File: config.mk
export PLATFORM = asap7
export DESIGN_NAME = sparse_encoder
export DESIGN_NICKNAME = d
export VERILOG_FILES = /design/src/rtl/sparse_encoder.sv
export SDC_FILE = /design/constraint.sdc
export NUM_CORES = 1
export LEC_CHECK = 0
export ABC_AREA = 1
export CAP_MARGIN = 20
export CORE_AREA = 1.5 1.5 11.6 11.8
export CORNER = TC
export CTS_CLUSTER_DIAMETER = 5
export DETAILED_ROUTE_END_ITERATION = 16
export DIE_AREA = 0 0 13.1 13.3
export DONT_BUFFER_PORTS = 1
export MAX_ROUTING_LAYER = M5
export SKIP_LAST_GASP = 1
export SYNTH_ARGS = -nofsm -noshare
export SYNTH_HDL_FRONTEND = slang
export SYNTH_SLANG_ARGS = --single-unit
File: constraint.sdc
# times in ps, capacitances in fF
create_clock -name mac_clk -period 275 [get_ports mac_clk]
set_input_delay 13.75 -clock mac_clk [delete_from_list [all_inputs] [get_ports mac_clk]]
set_output_delay 13.75 -clock mac_clk [all_outputs]
set_load 3 [all_outputs]
File: src/rtl/sparse_encoder.sv
// Run-length encoder for the sparse MAC write path.
// Turns a dense element stream into (skip, value, last) entries. skip counts
// the zeros in front of the value. A saturated run emits a zero-valued
// padding entry, and the last beat always emits an entry, so the decoder can
// rebuild both the contents and the length of the vector.
module sparse_encoder #(
    parameter int VALUE_W = 8,
    parameter int SKIP_W  = 4
) (
    input  logic               mac_clk,
    input  logic               mac_rst,
    input  logic               dense_valid_i,
    output logic               dense_ready_o,
    input  logic [VALUE_W-1:0] dense_value_i,
    input  logic               dense_last_i,
    output logic               enc_valid_o,
    input  logic               enc_ready_i,
    output logic [SKIP_W-1:0]  enc_skip_o,
    output logic [VALUE_W-1:0] enc_value_o,
    output logic               enc_last_o
);

    localparam logic [SKIP_W-1:0] SKIP_MAX = '1;
    localparam logic [SKIP_W-1:0] RUN_ONE  = SKIP_W'(1);

    // The head entry lives directly in the enc_* output registers.
    // The second slot holds the entry queued behind the head.
    logic               active;
    logic [1:0]         count;
    logic [SKIP_W-1:0]  run;
    logic [SKIP_W-1:0]  run_next;
    logic [SKIP_W-1:0]  q1_skip;
    logic [VALUE_W-1:0] q1_value;
    logic               q1_last;
    logic               accept;
    logic               pop;
    logic               push;

    // Ready comes only from registers. active keeps ready low during reset
    // even though count is already zero then.
    assign dense_ready_o = active & (count != 2'd2);
    assign enc_valid_o   = (count != 2'd0);
    assign accept        = dense_valid_i & dense_ready_o;
    assign pop           = enc_valid_o & enc_ready_i;

    // Decide per accepted beat whether an entry is produced and where the run goes.
    // In every push case the new entry is (run, dense_value_i, dense_last_i).
    // For padding, value is zero, run is SKIP_MAX and last is clear.
    always_comb begin
        push     = 1'b0;
        run_next = run;
        if (accept) begin
            if (dense_last_i || (dense_value_i != '0) || (run == SKIP_MAX)) begin
                push     = 1'b1;
                run_next = '0;
            end else begin
                run_next = run + RUN_ONE;
            end
        end
    end

    // Run counter, two-entry output queue and ready enable.
    always_ff @(posedge mac_clk or posedge mac_rst) begin
        if (mac_rst) begin
            active      <= 1'b0;
            count       <= 2'd0;
            run         <= '0;
            enc_skip_o  <= '0;
            enc_value_o <= '0;
            enc_last_o  <= 1'b0;
            q1_skip     <= '0;
            q1_value    <= '0;
            q1_last     <= 1'b0;
        end else begin
            active <= 1'b1;
            run    <= run_next;
            case ({push, pop})
                2'b10: begin
                    count <= count + 2'd1;
                    if (count == 2'd0) begin
                        enc_skip_o  <= run;
                        enc_value_o <= dense_value_i;
                        enc_last_o  <= dense_last_i;
                    end else begin
                        q1_skip  <= run;
                        q1_value <= dense_value_i;
                        q1_last  <= dense_last_i;
                    end
                end
                2'b01: begin
                    count       <= count - 2'd1;
                    enc_skip_o  <= q1_skip;
                    enc_value_o <= q1_value;
                    enc_last_o  <= q1_last;
                end
                2'b11: begin
                    // Push and pop together keep the count unchanged.
                    if (count == 2'd1) begin
                        enc_skip_o  <= run;
                        enc_value_o <= dense_value_i;
                        enc_last_o  <= dense_last_i;
                    end else begin
                        enc_skip_o  <= q1_skip;
                        enc_value_o <= q1_value;
                        enc_last_o  <= q1_last;
                        q1_skip     <= run;
                        q1_value    <= dense_value_i;
                        q1_last     <= dense_last_i;
                    end
                end
                default: ;
            endcase
        end
    end

endmodule

==> tab_implementation.tex, run 1 <==
\begin{tabular}{lr}
\hline
Metric & Value \\
\hline
\multicolumn{2}{l}{\textbf{Timing}} \\
\quad Worst setup slack after layout & around 7.0 ps \\
\quad Worst slew slack as a fraction of its limit & 0.735 \\
\quad Setup repair after global routing missed its margin & true \\
\quad Max Freq & around 3700 MHz \\
\quad Hold Fails Final Rpt & 0 \\
\quad Count of pins over their slew limit & 0 \\
\quad Final critical-path share of the clock period & 0.975 \\
\quad Fin Clk Skew & approximately 4.2 ps \\
\quad Pin slew with the least headroom to its limit & between 80 and 90 ps \\
\quad Minimum clock period after layout & around 270 ps \\
\quad Final worst hold slack & 3.27 ps \\
\quad Number of setup violations in the final report & 0 \\
\multicolumn{2}{l}{\textbf{Critical path}} \\
\quad Register-to-register setup slack & 7 ps \\
\quad Required time of the worst setup path & between 300 and 400 ps \\
\quad Capturing element type of the critical path & register \\
\quad Worst Path Arrival & $\sim$300 ps \\
\quad Max FO, Critical Path & 7 \\
\quad CP Cell Sequence & AOI21x1 -> AND2x2 -> OAI21x1 -> BUFx3 -> NOR2x2 -> AOI21x1 -> AOI21x1 \\
\quad Critical-path cell with the highest stage delay & DFFASRHQNx1\_ASAP7\_75t\_R \\
\quad Element type at the critical path start & register \\
\quad Most numerous cell on the critical path & AOI21x1\_ASAP7\_75t\_R \\
\quad Crit Path Category & reg -> reg \\
\quad Biggest cell delay along the critical path & approximately 77 ps \\
\multicolumn{2}{l}{\textbf{GRT}} \\
\quad Wire length of the first global-routing pass & 1220 um \\
\quad Final global-route overflow total & 0 \\
\quad Via count of the first global-routing pass & 2424 \\
\quad GRT Resource Usage Total & 0.0719 \\
\quad Maximum number of pins on one net before global-route repair & 22 \\
\multicolumn{2}{l}{\textbf{Route}} \\
\quad Post-DR wirelength/cell & around 1.8 um \\
\quad Detailed router's first-iteration violation count & 39 \\
\quad Number of iterations in the first detailed-routing pass & 2 \\
\quad Detail-routed via count per cell & 5.86 \\
\quad Number of routed nets with antenna violations & 0 \\
\quad Wire length after detailed routing & between 700 and 800 um \\
\quad Wire length on M2 & roughly 290 um \\
\quad Overall via count from detail\_route & approximately 2500 \\
\quad M4 wire len & between 50 and 60 um \\
\quad DR DRC count & 0 \\
\quad WL M3 & between 300 and 400 um \\
\multicolumn{2}{l}{\textbf{Cells and area}} \\
\quad Number of non-filler instances in the completed layout & between 400 and 500 \\
\quad Layout overhead on the synthesized area & 25.0\% \\
\quad Number of antenna cells inserted & 0 \\
\quad Fin nets & 366 \\
\quad Ratio of cells with drive above 1 in the final layout & 0.271 \\
\quad Post-route design area & around 44 sq um \\
\quad Final cell utilization of the core & 0.434 \\
\multicolumn{2}{l}{\textbf{Floorplanning}} \\
\quad Area enclosed by the die boundary & $\sim$170 sq um \\
\quad Y dimension of the die & 13.3 um \\
\quad Initial core utilization & 0.347 \\
\quad Cell row count & 37 \\
\quad Boundary Pins & 28 \\
\quad Die Span X & around 13 um \\
\quad Core area & 100 sq um \\
\multicolumn{2}{l}{\textbf{Power}} \\
\quad Pwr/cell area & $\sim$22000 nW/um\^{}2 \\
\quad IR drop worst, VDD & about 0.0053 V \\
\quad Leakage & between 20 and 30 nW \\
\multicolumn{2}{l}{\textbf{Clock tree}} \\
\quad CTS clk-pin slew, worst paths & 30 ps \\
\quad Number of sinks driven by the clock tree & 33 \\
\quad CTS tree & done \\
\quad Buffer type at the clock tree root & BUFx2\_ASAP7\_75t\_R \\
\quad Max H-tree Level & 2 \\
\quad Clk Latency, worst-skew pair & 52 ps \\
\quad Clock buffer count from CTS & 5 \\
\quad Buffer levels on the longest clock path & 2 \\
\multicolumn{2}{l}{\textbf{Placed design}} \\
\quad Total instance count after detailed placement & 385 \\
\quad Port buffer count & 0 \\
\quad Area after detailed placement & 39.7 sq um \\
\quad Detail Placement HPWL & around 530 um \\
\quad Gpl congestion & between 0.5 and 0.6 \\
\quad DP Worst Slack & -2.45 ps \\
\multicolumn{2}{l}{\textbf{Synthesis}} \\
\quad Synth Register Bits & 33 \\
\quad Sequential cell area fraction in the yosys report & 0.359 \\
\quad Cell count after synthesis & around 270 \\
\quad Ys Warns & 1 \\
\quad Post-Syn Area & roughly 35 sq um \\
\quad Number of distinct library cell variants in the gate-level netlist after synthesis & 22 \\
\quad Cell type with the highest aggregate area in the netlist & DFFASRHQNx1\_ASAP7\_75t\_R \\
\quad Area share of the largest cell type after synthesis & 0.359 \\
\quad Mean area per synthesized cell & $\sim$0.13 sq um \\
\quad Ranking of synthesized cells by area & DFFASRHQNx1\_ASAP7\_75t\_R 36\%, AOI21x1\_ASAP7\_75t\_R 14\%, NOR2x1\_ASAP7\_75t\_R 11\%, NOR3x1\_ASAP7\_75t\_R 8.3\%, NAND2x1\_ASAP7\_75t\_R 4.8\% \\
\multicolumn{2}{l}{\textbf{Job}} \\
\quad Max Cap Viol & 0 \\
\multicolumn{2}{l}{\textbf{Hold path}} \\
\quad Worst hold path type & in -> reg \\
\multicolumn{2}{l}{\textbf{Run status}} \\
\quad Run status & complete, no violations \\
\hline
\end{tabular}
synth_stat cells, drive strengths merged:
| cell | n |
|---|---|
| AND2 | 5 |
| AND3 | 10 |
| AO21 | 15 |
| AOI21 | 42 |
| BUF | 15 |
| DFFASRHQN | 33 |
| INV | 36 |
| NAND2 | 21 |
| NAND3 | 1 |
| NOR2 | 43 |
| NOR3 | 18 |
| OA21 | 13 |
| OAI21 | 10 |
| OR3 | 1 |
| OR4 | 1 |
| TIEHI | 1 |
| XOR2 | 2 |
timing repair:
action | 4_1_cts | 5_1_grt
cloned | 0 | 1
pin swaps | 2 | 2
gates resized for setup | 0 | 10
hold buffers | 29 | 0
endpoints found under the hold margin | 35 | 0
endpoints found under the setup margin | 12 | 18
setup buffers | 4 | 1
registers in the layout, summed over array words and instances (netlist names):
signal / cells
run: 4
enc_skip_o: 4
enc_value_o: 8
q1_value: 8
enc_last_o: 1
q1_last: 1
q1_skip: 4
count: 2
active: 1
kinds of logic (layout without fill, tap and decap cells):
group / after synthesis / count (layout) / share of synthesized area
other: 1 / 34 / 0.00125
AND/OR/NAND/NOR: 100 / 100 / 0.294
buffers and inverters: 51 / 105 / 0.0866
XOR/XNOR: 2 / 2 / 0.00920
flip-flops: 33 / 33 / 0.359
AO/OA/AOI/OAI: 80 / 80 / 0.250
per-stage QoR:
step	total power [mW]	setup TNS, ps
after CTS	0.952	0
after global placement	0.823	0
after global routing	0.999	-6.68
after floorplan	0.745	-204
after detailed placement	0.828	-12.5
final	0.957	0
layout by cell type (no fill, tap or decap):
| master | instances |
|---|---|
| AND2x2_ASAP7_75t_R | 5 |
| AND3x1_ASAP7_75t_R | 10 |
| AO21x1_ASAP7_75t_R | 15 |
| AOI21x1_ASAP7_75t_R | 42 |
| BUFx10_ASAP7_75t_R | 1 |
| BUFx2_ASAP7_75t_R | 34 |
| BUFx3_ASAP7_75t_R | 23 |
| BUFx6f_ASAP7_75t_R | 9 |
| BUFx8_ASAP7_75t_R | 2 |
| DFFASRHQNx1_ASAP7_75t_R | 33 |
| INVx1_ASAP7_75t_R | 34 |
| INVx2_ASAP7_75t_R | 2 |
| NAND2x1_ASAP7_75t_R | 18 |
| NAND2x2_ASAP7_75t_R | 3 |
| NAND3x1_ASAP7_75t_R | 1 |
| NOR2x1_ASAP7_75t_R | 41 |
| NOR2x2_ASAP7_75t_R | 2 |
| NOR3x1_ASAP7_75t_R | 18 |
| OA21x2_ASAP7_75t_R | 13 |
| OAI21x1_ASAP7_75t_R | 10 |
| OR3x1_ASAP7_75t_R | 1 |
| OR4x1_ASAP7_75t_R | 1 |
| TIEHIx1_ASAP7_75t_R | 34 |
| XOR2x2_ASAP7_75t_R | 2 |
layout make-up:
cell class	instances	area [sq um]
inverters	36	1.60
repair buffers	61	5.44
fillers	544	56.8
clock buffers	8	0.919
well taps	74	2.16
multi-input cells	182	19.5
tie cells	34	1.49
flip-flops and latches	33	12.5
critical path, delay by kind of cell, from the launching register on:
| kind | cells | cell delay (ps) |
|---|---|---|
| flip-flops | 1 | 77 |
| AO/OA/AOI/OAI | 4 | 81 |
| buffers and inverters | 1 | 32 |
| AND/OR/NAND/NOR | 2 | 59 |
per-layer routing:
metal	vias to the layer above	share of wire	GRT usage
M4	23	0.072	0.0156
M6	0	0	-
M5	0	0.042	0.0190
M2	1376	0.38	0.122
M1	998	-	-
M3	112	0.50	0.113
M7	-	0	-
where the power goes:
group | internal [mW] | switching, mW
registers | 0.232 | 0.0431
clock network | 0.0578 | 0.0493
logic | 0.231 | 0.344
path summary, 6_finish.rpt:
kind,from,end,cells past startpoint
max,count[0],enc_value_o[0],7
min,dense_value_i[3],q1_value[3],4
max reg2reg,count[0],enc_value_o[0],7
min reg2reg,q1_value[5],enc_value_o[5],3
max in group asynchronous,mac_rst,enc_skip_o[1],4
min in group asynchronous,mac_rst,q1_value[2],4
No activity file was read; power rests on OpenSTA's default activity.
==> run 2, diff against run 1 <==
Settings changed: ABC_CLOCK_PERIOD_IN_PS set to 290, CORE_AREA 1.5 1.5 11.6 11.8 to 1.5 1.5 11.2 12.3, DIE_AREA 0 0 13.1 13.3 to 0 0 12.7 13.8.
Clock period 275 ps to 290 ps, I/O delays scaled along.
==> tab_implementation.tex, run 2 (same netlist as run 1, synthesis figures left out) <==
\begin{tabular}{lr}
\hline
Metric & Value \\
\hline
\multicolumn{2}{l}{\textbf{Critical path}} \\
\quad Max FO, Critical Path & 10 \\
\quad CP Cell Sequence & INVx2 -> AOI21x1 -> AND2x2 -> OAI21x1 -> BUFx6f -> XOR2x2 -> XOR2x2 \\
\quad Required time of the worst setup path & 326 ps \\
\quad Biggest cell delay along the critical path & between 70 and 80 ps \\
\quad Critical-path cell with the highest stage delay & DFFASRHQNx1\_ASAP7\_75t\_R \\
\quad Critical path buffers and inverters & 2 \\
\quad Logic depth of the worst setup path including buffers & 7 \\
\quad Capturing element type of the critical path & register \\
\quad Element type at the critical path start & register \\
\quad Most numerous cell on the critical path & XOR2x2\_ASAP7\_75t\_R \\
\quad Cell count of the worst reg-to-reg path & 7 \\
\quad Worst Path Arrival & approximately 320 ps \\
\quad Crit Path Category & reg -> reg \\
\quad Family with the most delay on the worst path & flip-flops \\
\multicolumn{2}{l}{\textbf{GRT}} \\
\quad GRT Resource Usage Total & 0.0716 \\
\quad Maximum number of pins on one net before global-route repair & 34 \\
\quad Final global-route overflow total & 0 \\
\quad Wire length of the first global-routing pass & 1230 um \\
\quad Via count of the first global-routing pass & approximately 2400 \\
\multicolumn{2}{l}{\textbf{Route}} \\
\quad Post-DR wirelength/cell & $\sim$1.8 um \\
\quad Number of iterations in the first detailed-routing pass & 2 \\
\quad Number of routed nets with antenna violations & 0 \\
\quad WL M3 & 392 um \\
\quad Wire length after detailed routing & 759 um \\
\quad DR DRC count & 0 \\
\quad Overall via count from detail\_route & between 2000 and 3000 \\
\quad Highest routing layer actually used & M5 \\
\quad M4 wire len & approximately 54 um \\
\quad Detailed router's first-iteration violation count & 29 \\
\quad Wire length on M2 & about 280 um \\
\quad Detail-routed via count per cell & between 5 and 6 \\
\multicolumn{2}{l}{\textbf{Placed design}} \\
\quad Area after detailed placement & about 39 sq um \\
\quad Port buffer count & 0 \\
\quad Gpl congestion & slightly below 0.6 \\
\quad Detail Placement HPWL & approximately 540 um \\
\multicolumn{2}{l}{\textbf{Clock tree}} \\
\quad CTS clk-pin slew, worst paths & 29 ps \\
\quad Max H-tree Level & 2 \\
\quad CTS tree & done \\
\quad Buffer levels on the longest clock path & 2 \\
\quad Buffer type at the clock tree root & BUFx2\_ASAP7\_75t\_R \\
\quad Clk Latency, worst-skew pair & between 50 and 60 ps \\
\quad Clock buffer count from CTS & 5 \\
\quad Number of sinks driven by the clock tree & 33 \\
\multicolumn{2}{l}{\textbf{Timing}} \\
\quad Max Freq & roughly 3500 MHz \\
\quad TNS Setup & 0 ps \\
\quad Number of setup violations in the final report & 0 \\
\quad Hold Fails Final Rpt & 0 \\
\quad Final critical-path share of the clock period & 0.979 \\
\quad Count of pins over their slew limit & 0 \\
\quad Fin Clk Skew & 4.14 ps \\
\quad Setup repair after global routing missed its margin & true \\
\quad Pin slew with the least headroom to its limit & approximately 100 ps \\
\quad Worst slew slack as a fraction of its limit & 0.672 \\
\quad Minimum clock period after layout & about 280 ps \\
\multicolumn{2}{l}{\textbf{Floorplanning}} \\
\quad Cell row count & 39 \\
\quad Core area & between 100 and 150 sq um \\
\quad Boundary Pins & 28 \\
\quad Y dimension of the die & roughly 14 um \\
\quad Initial core utilization & 0.343 \\
\quad Area enclosed by the die boundary & approximately 180 sq um \\
\quad Die Span X & 12.7 um \\
\multicolumn{2}{l}{\textbf{Run status}} \\
\quad Run status & complete, no violations \\
\multicolumn{2}{l}{\textbf{Cells and area}} \\
\quad Highest-count cells in the layout ignoring fill and taps & 43 x NOR2x1\_ASAP7\_75t\_R, 42 x AOI21x1\_ASAP7\_75t\_R, 38 x BUFx2\_ASAP7\_75t\_R \\
\quad Fin nets & $\sim$360 \\
\quad Most common library cell in the layout ignoring fill and taps & NOR2x1\_ASAP7\_75t\_R \\
\quad Ratio of cells with drive above 1 in the final layout & 0.256 \\
\quad Post-route design area & between 40 and 50 sq um \\
\quad Number of antenna cells inserted & 0 \\
\quad Biggest registers after layout & enc\_value\_o x8, q1\_value x8 \\
\quad Layout overhead on the synthesized area & 23.0\% \\
\multicolumn{2}{l}{\textbf{Power}} \\
\quad Leakage & 27.4 nW \\
\quad Total chip power & around 870 uW \\
\quad Pwr/cell area & slightly above 20000 nW/um\^{}2 \\
\quad IR drop worst, VDD & 0.00499 V \\
\multicolumn{2}{l}{\textbf{Hold path}} \\
\quad Worst hold path type & in -> reg \\
\quad Hold path cells & 5 \\
\multicolumn{2}{l}{\textbf{Job}} \\
\quad Max Cap Viol & 0 \\
\hline
\end{tabular}
[run 2: changes by cell type in the layout (fill, tap and decap cells not counted), sizes merged]
cell,before,now
BUF,69,66
[run 2: timing repair]
item                                    CTS  global route
hold buffers                             29             3
setup buffers                             0             4
gates resized for setup                   0             1
endpoints found under the hold margin    56             3
endpoints found under the setup margin    0            21
[run 2: stage by stage]
| stage | setup slack [ps] | utilization | hold WS [ps] | instances |
|---|---|---|---|---|
| floorplan | -3.38 | - | 24.3 | 300 |
| global route | -4.94 | 0.421 | 1.71 | 429 |
| detailed placement | 8.18 | 0.388 | 25.6 | 386 |
| finish | 6.22 | 0.421 | 2.43 | 429 |
| global placement | 14.0 | 0.388 | 25.5 | 386 |
| CTS | 2.72 | 0.414 | 0.700 | 422 |
[run 2: layer usage]
metal,global-route usage,up-vias
M7,-,-
M4,0.0143,22
M6,-,0
M1,-,993
M2,0.116,1396
M5,0.0185,0
M3,0.117,101
[run 2: power by group]
part           switching (mW)  total (mW)  internal, mW  leakage [nW]
Clock                  0.0447      0.0771        0.0324         0.648
Sequential             0.0413       0.262         0.220          5.80
Combinational           0.319       0.527         0.208          21.0
[run 2: worst paths after layout]
kind                                   from              to  slack (ps)
min                        dense_value_i[6]  enc_value_o[6]           2
max reg2reg                        count[1]        count[0]           6
min in group asynchronous           mac_rst  enc_value_o[4]          11
max in group asynchronous           mac_rst          run[3]         249
max                                count[1]        count[0]           6
min reg2reg                     q1_value[6]  enc_value_o[6]          77
[run 2: area by class of cell]
type | count | area (sq um)
clock buffers | 7 | 0.612
fillers | 566 | 58.9
inverters | 36 | 1.60
multi-input cells | 182 | 19.3
flip-flops and latches | 33 | 12.5
well taps | 78 | 2.27
tie cells | 34 | 1.49
repair buffers | 59 | 5.10
[run 2: tightest hold or removal path, delay by kind of cell]
kind,cells,cell delay (ps)
AOI/OAI and AO/OA,2,18
and+or+nand+nor,3,38
==> run 3, diff against run 2 <==
Settings changed: CORE_AREA 1.5 1.5 11.2 12.3 to 1.5 1.5 9.2 10.2, DIE_AREA 0 0 12.7 13.8 to 0 0 10.7 11.7, PLACE_DENSITY set to 0.72.
==> tab_implementation.tex, run 3 (same netlist as run 1, synthesis figures left out) <==
\begin{tabular}{lr}
\hline
Metric & Value \\
\hline
\multicolumn{2}{l}{\textbf{Run status}} \\
\quad Run status & complete, no violations \\
\multicolumn{2}{l}{\textbf{Power}} \\
\quad Switching power summed over all nets & just over 400 uW \\
\quad Design internal power & approximately 450 uW \\
\quad Pwr/cell area & between 20000 and 25000 nW/um\^{}2 \\
\quad Combinational share of power & 0.602 \\
\quad Total chip power & approximately 860 uW \\
\quad Leakage & 26.4 nW \\
\quad Share of power burned in the clock network & 0.095 \\
\quad Share of power burned in registers & 0.303 \\
\quad IR drop worst, VDD & $\sim$0.0044 V \\
\quad Switching part of the total & 0.477 \\
\multicolumn{2}{l}{\textbf{Critical path}} \\
\quad Required time of the worst setup path & 326 ps \\
\quad Element type at the critical path start & register \\
\quad Capturing element type of the critical path & register \\
\quad Crit Path Category & reg -> reg \\
\quad Max FO, Critical Path & 23 \\
\quad Worst Path Arrival & around 310 ps \\
\multicolumn{2}{l}{\textbf{Route}} \\
\quad Wire length after detailed routing & between 700 and 800 um \\
\quad Post-DR wirelength/cell & 1.77 um \\
\quad Number of routed nets with antenna violations & 0 \\
\quad Overall via count from detail\_route & $\sim$2500 \\
\quad Detail-routed via count per cell & 6.24 \\
\quad Number of iterations in the first detailed-routing pass & 4 \\
\quad DR DRC count & 0 \\
\quad Detailed router's first-iteration violation count & 48 \\
\multicolumn{2}{l}{\textbf{Floorplanning}} \\
\quad Core area & approximately 64 sq um \\
\quad Die Span X & approximately 11 um \\
\quad Cell row count & 31 \\
\quad Area enclosed by the die boundary & about 130 sq um \\
\quad Initial core utilization & 0.543 \\
\quad Boundary Pins & 28 \\
\quad Y dimension of the die & 11.7 um \\
\multicolumn{2}{l}{\textbf{Timing}} \\
\quad Worst slew slack as a fraction of its limit & 0.721 \\
\quad Number of setup violations in the final report & 0 \\
\quad Final worst hold slack & approximately 1.9 ps \\
\quad Fin Clk Skew & around 4.1 ps \\
\quad Max Freq & between 3000 and 4000 MHz \\
\quad Count of pins over their slew limit & 0 \\
\quad Final critical-path share of the clock period & 0.957 \\
\quad Hold Fails Final Rpt & 0 \\
\quad Minimum clock period after layout & 278 ps \\
\quad Pin slew with the least headroom to its limit & 89.2 ps \\
\quad Setup repair after global routing missed its margin & false \\
\multicolumn{2}{l}{\textbf{Clock tree}} \\
\quad Clock buffer count from CTS & 5 \\
\quad Clk Latency, worst-skew pair & 52 ps \\
\quad Buffer type at the clock tree root & BUFx2\_ASAP7\_75t\_R \\
\quad Buffer levels on the longest clock path & 2 \\
\quad CTS tree & done \\
\quad CTS clk-pin slew, worst paths & approximately 33 ps \\
\quad Max H-tree Level & 2 \\
\quad Number of sinks driven by the clock tree & 33 \\
\multicolumn{2}{l}{\textbf{Cells and area}} \\
\quad Highest-count cells in the layout ignoring fill and taps & 42 x NOR2x1\_ASAP7\_75t\_R, 42 x AOI21x1\_ASAP7\_75t\_R, 35 x INVx1\_ASAP7\_75t\_R, 35 x BUFx2\_ASAP7\_75t\_R, 34 x TIEHIx1\_ASAP7\_75t\_R \\
\quad Final-layout fill cell count & around 340 \\
\quad Layout overhead on the synthesized area & 20.1\% \\
\quad Fin nets & $\sim$360 \\
\quad Ratio of cells with drive above 1 in the final layout & 0.246 \\
\quad Biggest registers after layout & enc\_value\_o x8, q1\_value x8 \\
\quad Number of antenna cells inserted & 0 \\
\multicolumn{2}{l}{\textbf{Job}} \\
\quad Max Cap Viol & 0 \\
\multicolumn{2}{l}{\textbf{GRT}} \\
\quad Final global-route overflow total & 0 \\
\quad Maximum number of pins on one net before global-route repair & 24 \\
\quad GRT Resource Usage Total & 0.0964 \\
\quad Via count of the first global-routing pass & roughly 2400 \\
\quad Wire length of the first global-routing pass & 1180 um \\
\multicolumn{2}{l}{\textbf{Placed design}} \\
\quad Detail Placement HPWL & around 510 um \\
\quad Gpl congestion & approximately 0.53 \\
\quad Port buffer count & 0 \\
\multicolumn{2}{l}{\textbf{Hold path}} \\
\quad Worst hold path type & in -> reg \\
\hline
\end{tabular}
run 3: layer usage:
layer / vias to the layer above / wire (um) / global-route usage / share of wire
M1: 982 / - / - / -
M2: 1395 / 240 / 0.157 / 0.33
M3: 144 / 382 / 0.162 / 0.53
M4: 24 / 72 / 0.0170 / 0.10
M5: 0 / 29 / 0.0212 / 0.040
M6: 0 / 0 / - / 0
M7: - / 0 / - / 0
run 3: power by group through the flow:
stage          Combinational (mW)  Clock [mW]  Sequential [mW]
2_1_floorplan               0.439           0            0.266
3_3_place_gp                0.500           0            0.265
5_1_grt                     0.547      0.0863            0.264
4_1_cts                     0.515      0.0824            0.261
3_5_place_dp                0.506           0            0.266
6_report                    0.520      0.0823            0.262
run 3: worst max-delay path, stage by stage, from the launching register on:
cell and delay, ps:
DFFASRHQNx1_ASAP7_75t_R 72, INVx2_ASAP7_75t_R 13, AOI21x1_ASAP7_75t_R 15, BUFx3_ASAP7_75t_R 27
NAND2x2_ASAP7_75t_R 14, AOI21x1_ASAP7_75t_R 26, NAND2x1_ASAP7_75t_R 16, BUFx6f_ASAP7_75t_R 29
NAND2x1_ASAP7_75t_R 18, OA21x2_ASAP7_75t_R 23
run 3: per-stage QoR:
step | std cells | TNS [ps] | instance area, sq um | setup slack [ps] | util
final | 408 | 0 | 41.9 | 12.5 | 0.652
after detailed placement | 368 | 0 | 38.7 | 16.1 | 0.603
after global placement | 368 | 0 | 38.7 | 21.0 | 0.603
after floorplan | 300 | -22.7 | 36.3 | -3.38 | -
after CTS | 406 | 0 | 41.6 | 14.0 | 0.648
after global routing | 408 | 0 | 41.9 | 1.96 | 0.652
run 3: final cells by class:
cell class | instances | area, sq um | area share
Clock buffer | 6 | 0.539 | 0.0129
Clock inverter | 2 | 0.160 | 0.00383
Inverter | 36 | 1.59 | 0.0380
Multi-Input combinational cell | 182 | 19.3 | 0.462
Sequential cell | 33 | 12.5 | 0.299
Tap cell | 62 | 1.81 | 0.0432
Tie cell | 34 | 1.49 | 0.0355
Timing Repair Buffer | 53 | 4.43 | 0.106
run 3: repair_timing:
item                                    in CTS  in global routing
setup buffers                                0                  2
endpoints found under the setup margin       0                  2
hold buffers                                30                  0
hold endpoints to repair                    39                  0
resized for setup                            0                  1
run 3: path summary, 6_finish.rpt:
check / cells after the start / slack (ps) / end / from
worst min-delay path: 5 / 2 / enc_value_o[5] / dense_value_i[5]
min in group asynchronous: 4 / 4 / enc_value_o[7] / mac_rst
worst min register to register: 2 / 76 / q1_last / q1_last
max in group asynchronous: 4 / 248 / enc_value_o[3] / mac_rst
worst max register to register: 9 / 12 / q1_skip[0] / count[1]
worst max-delay path: 9 / 12 / q1_skip[0] / count[1]
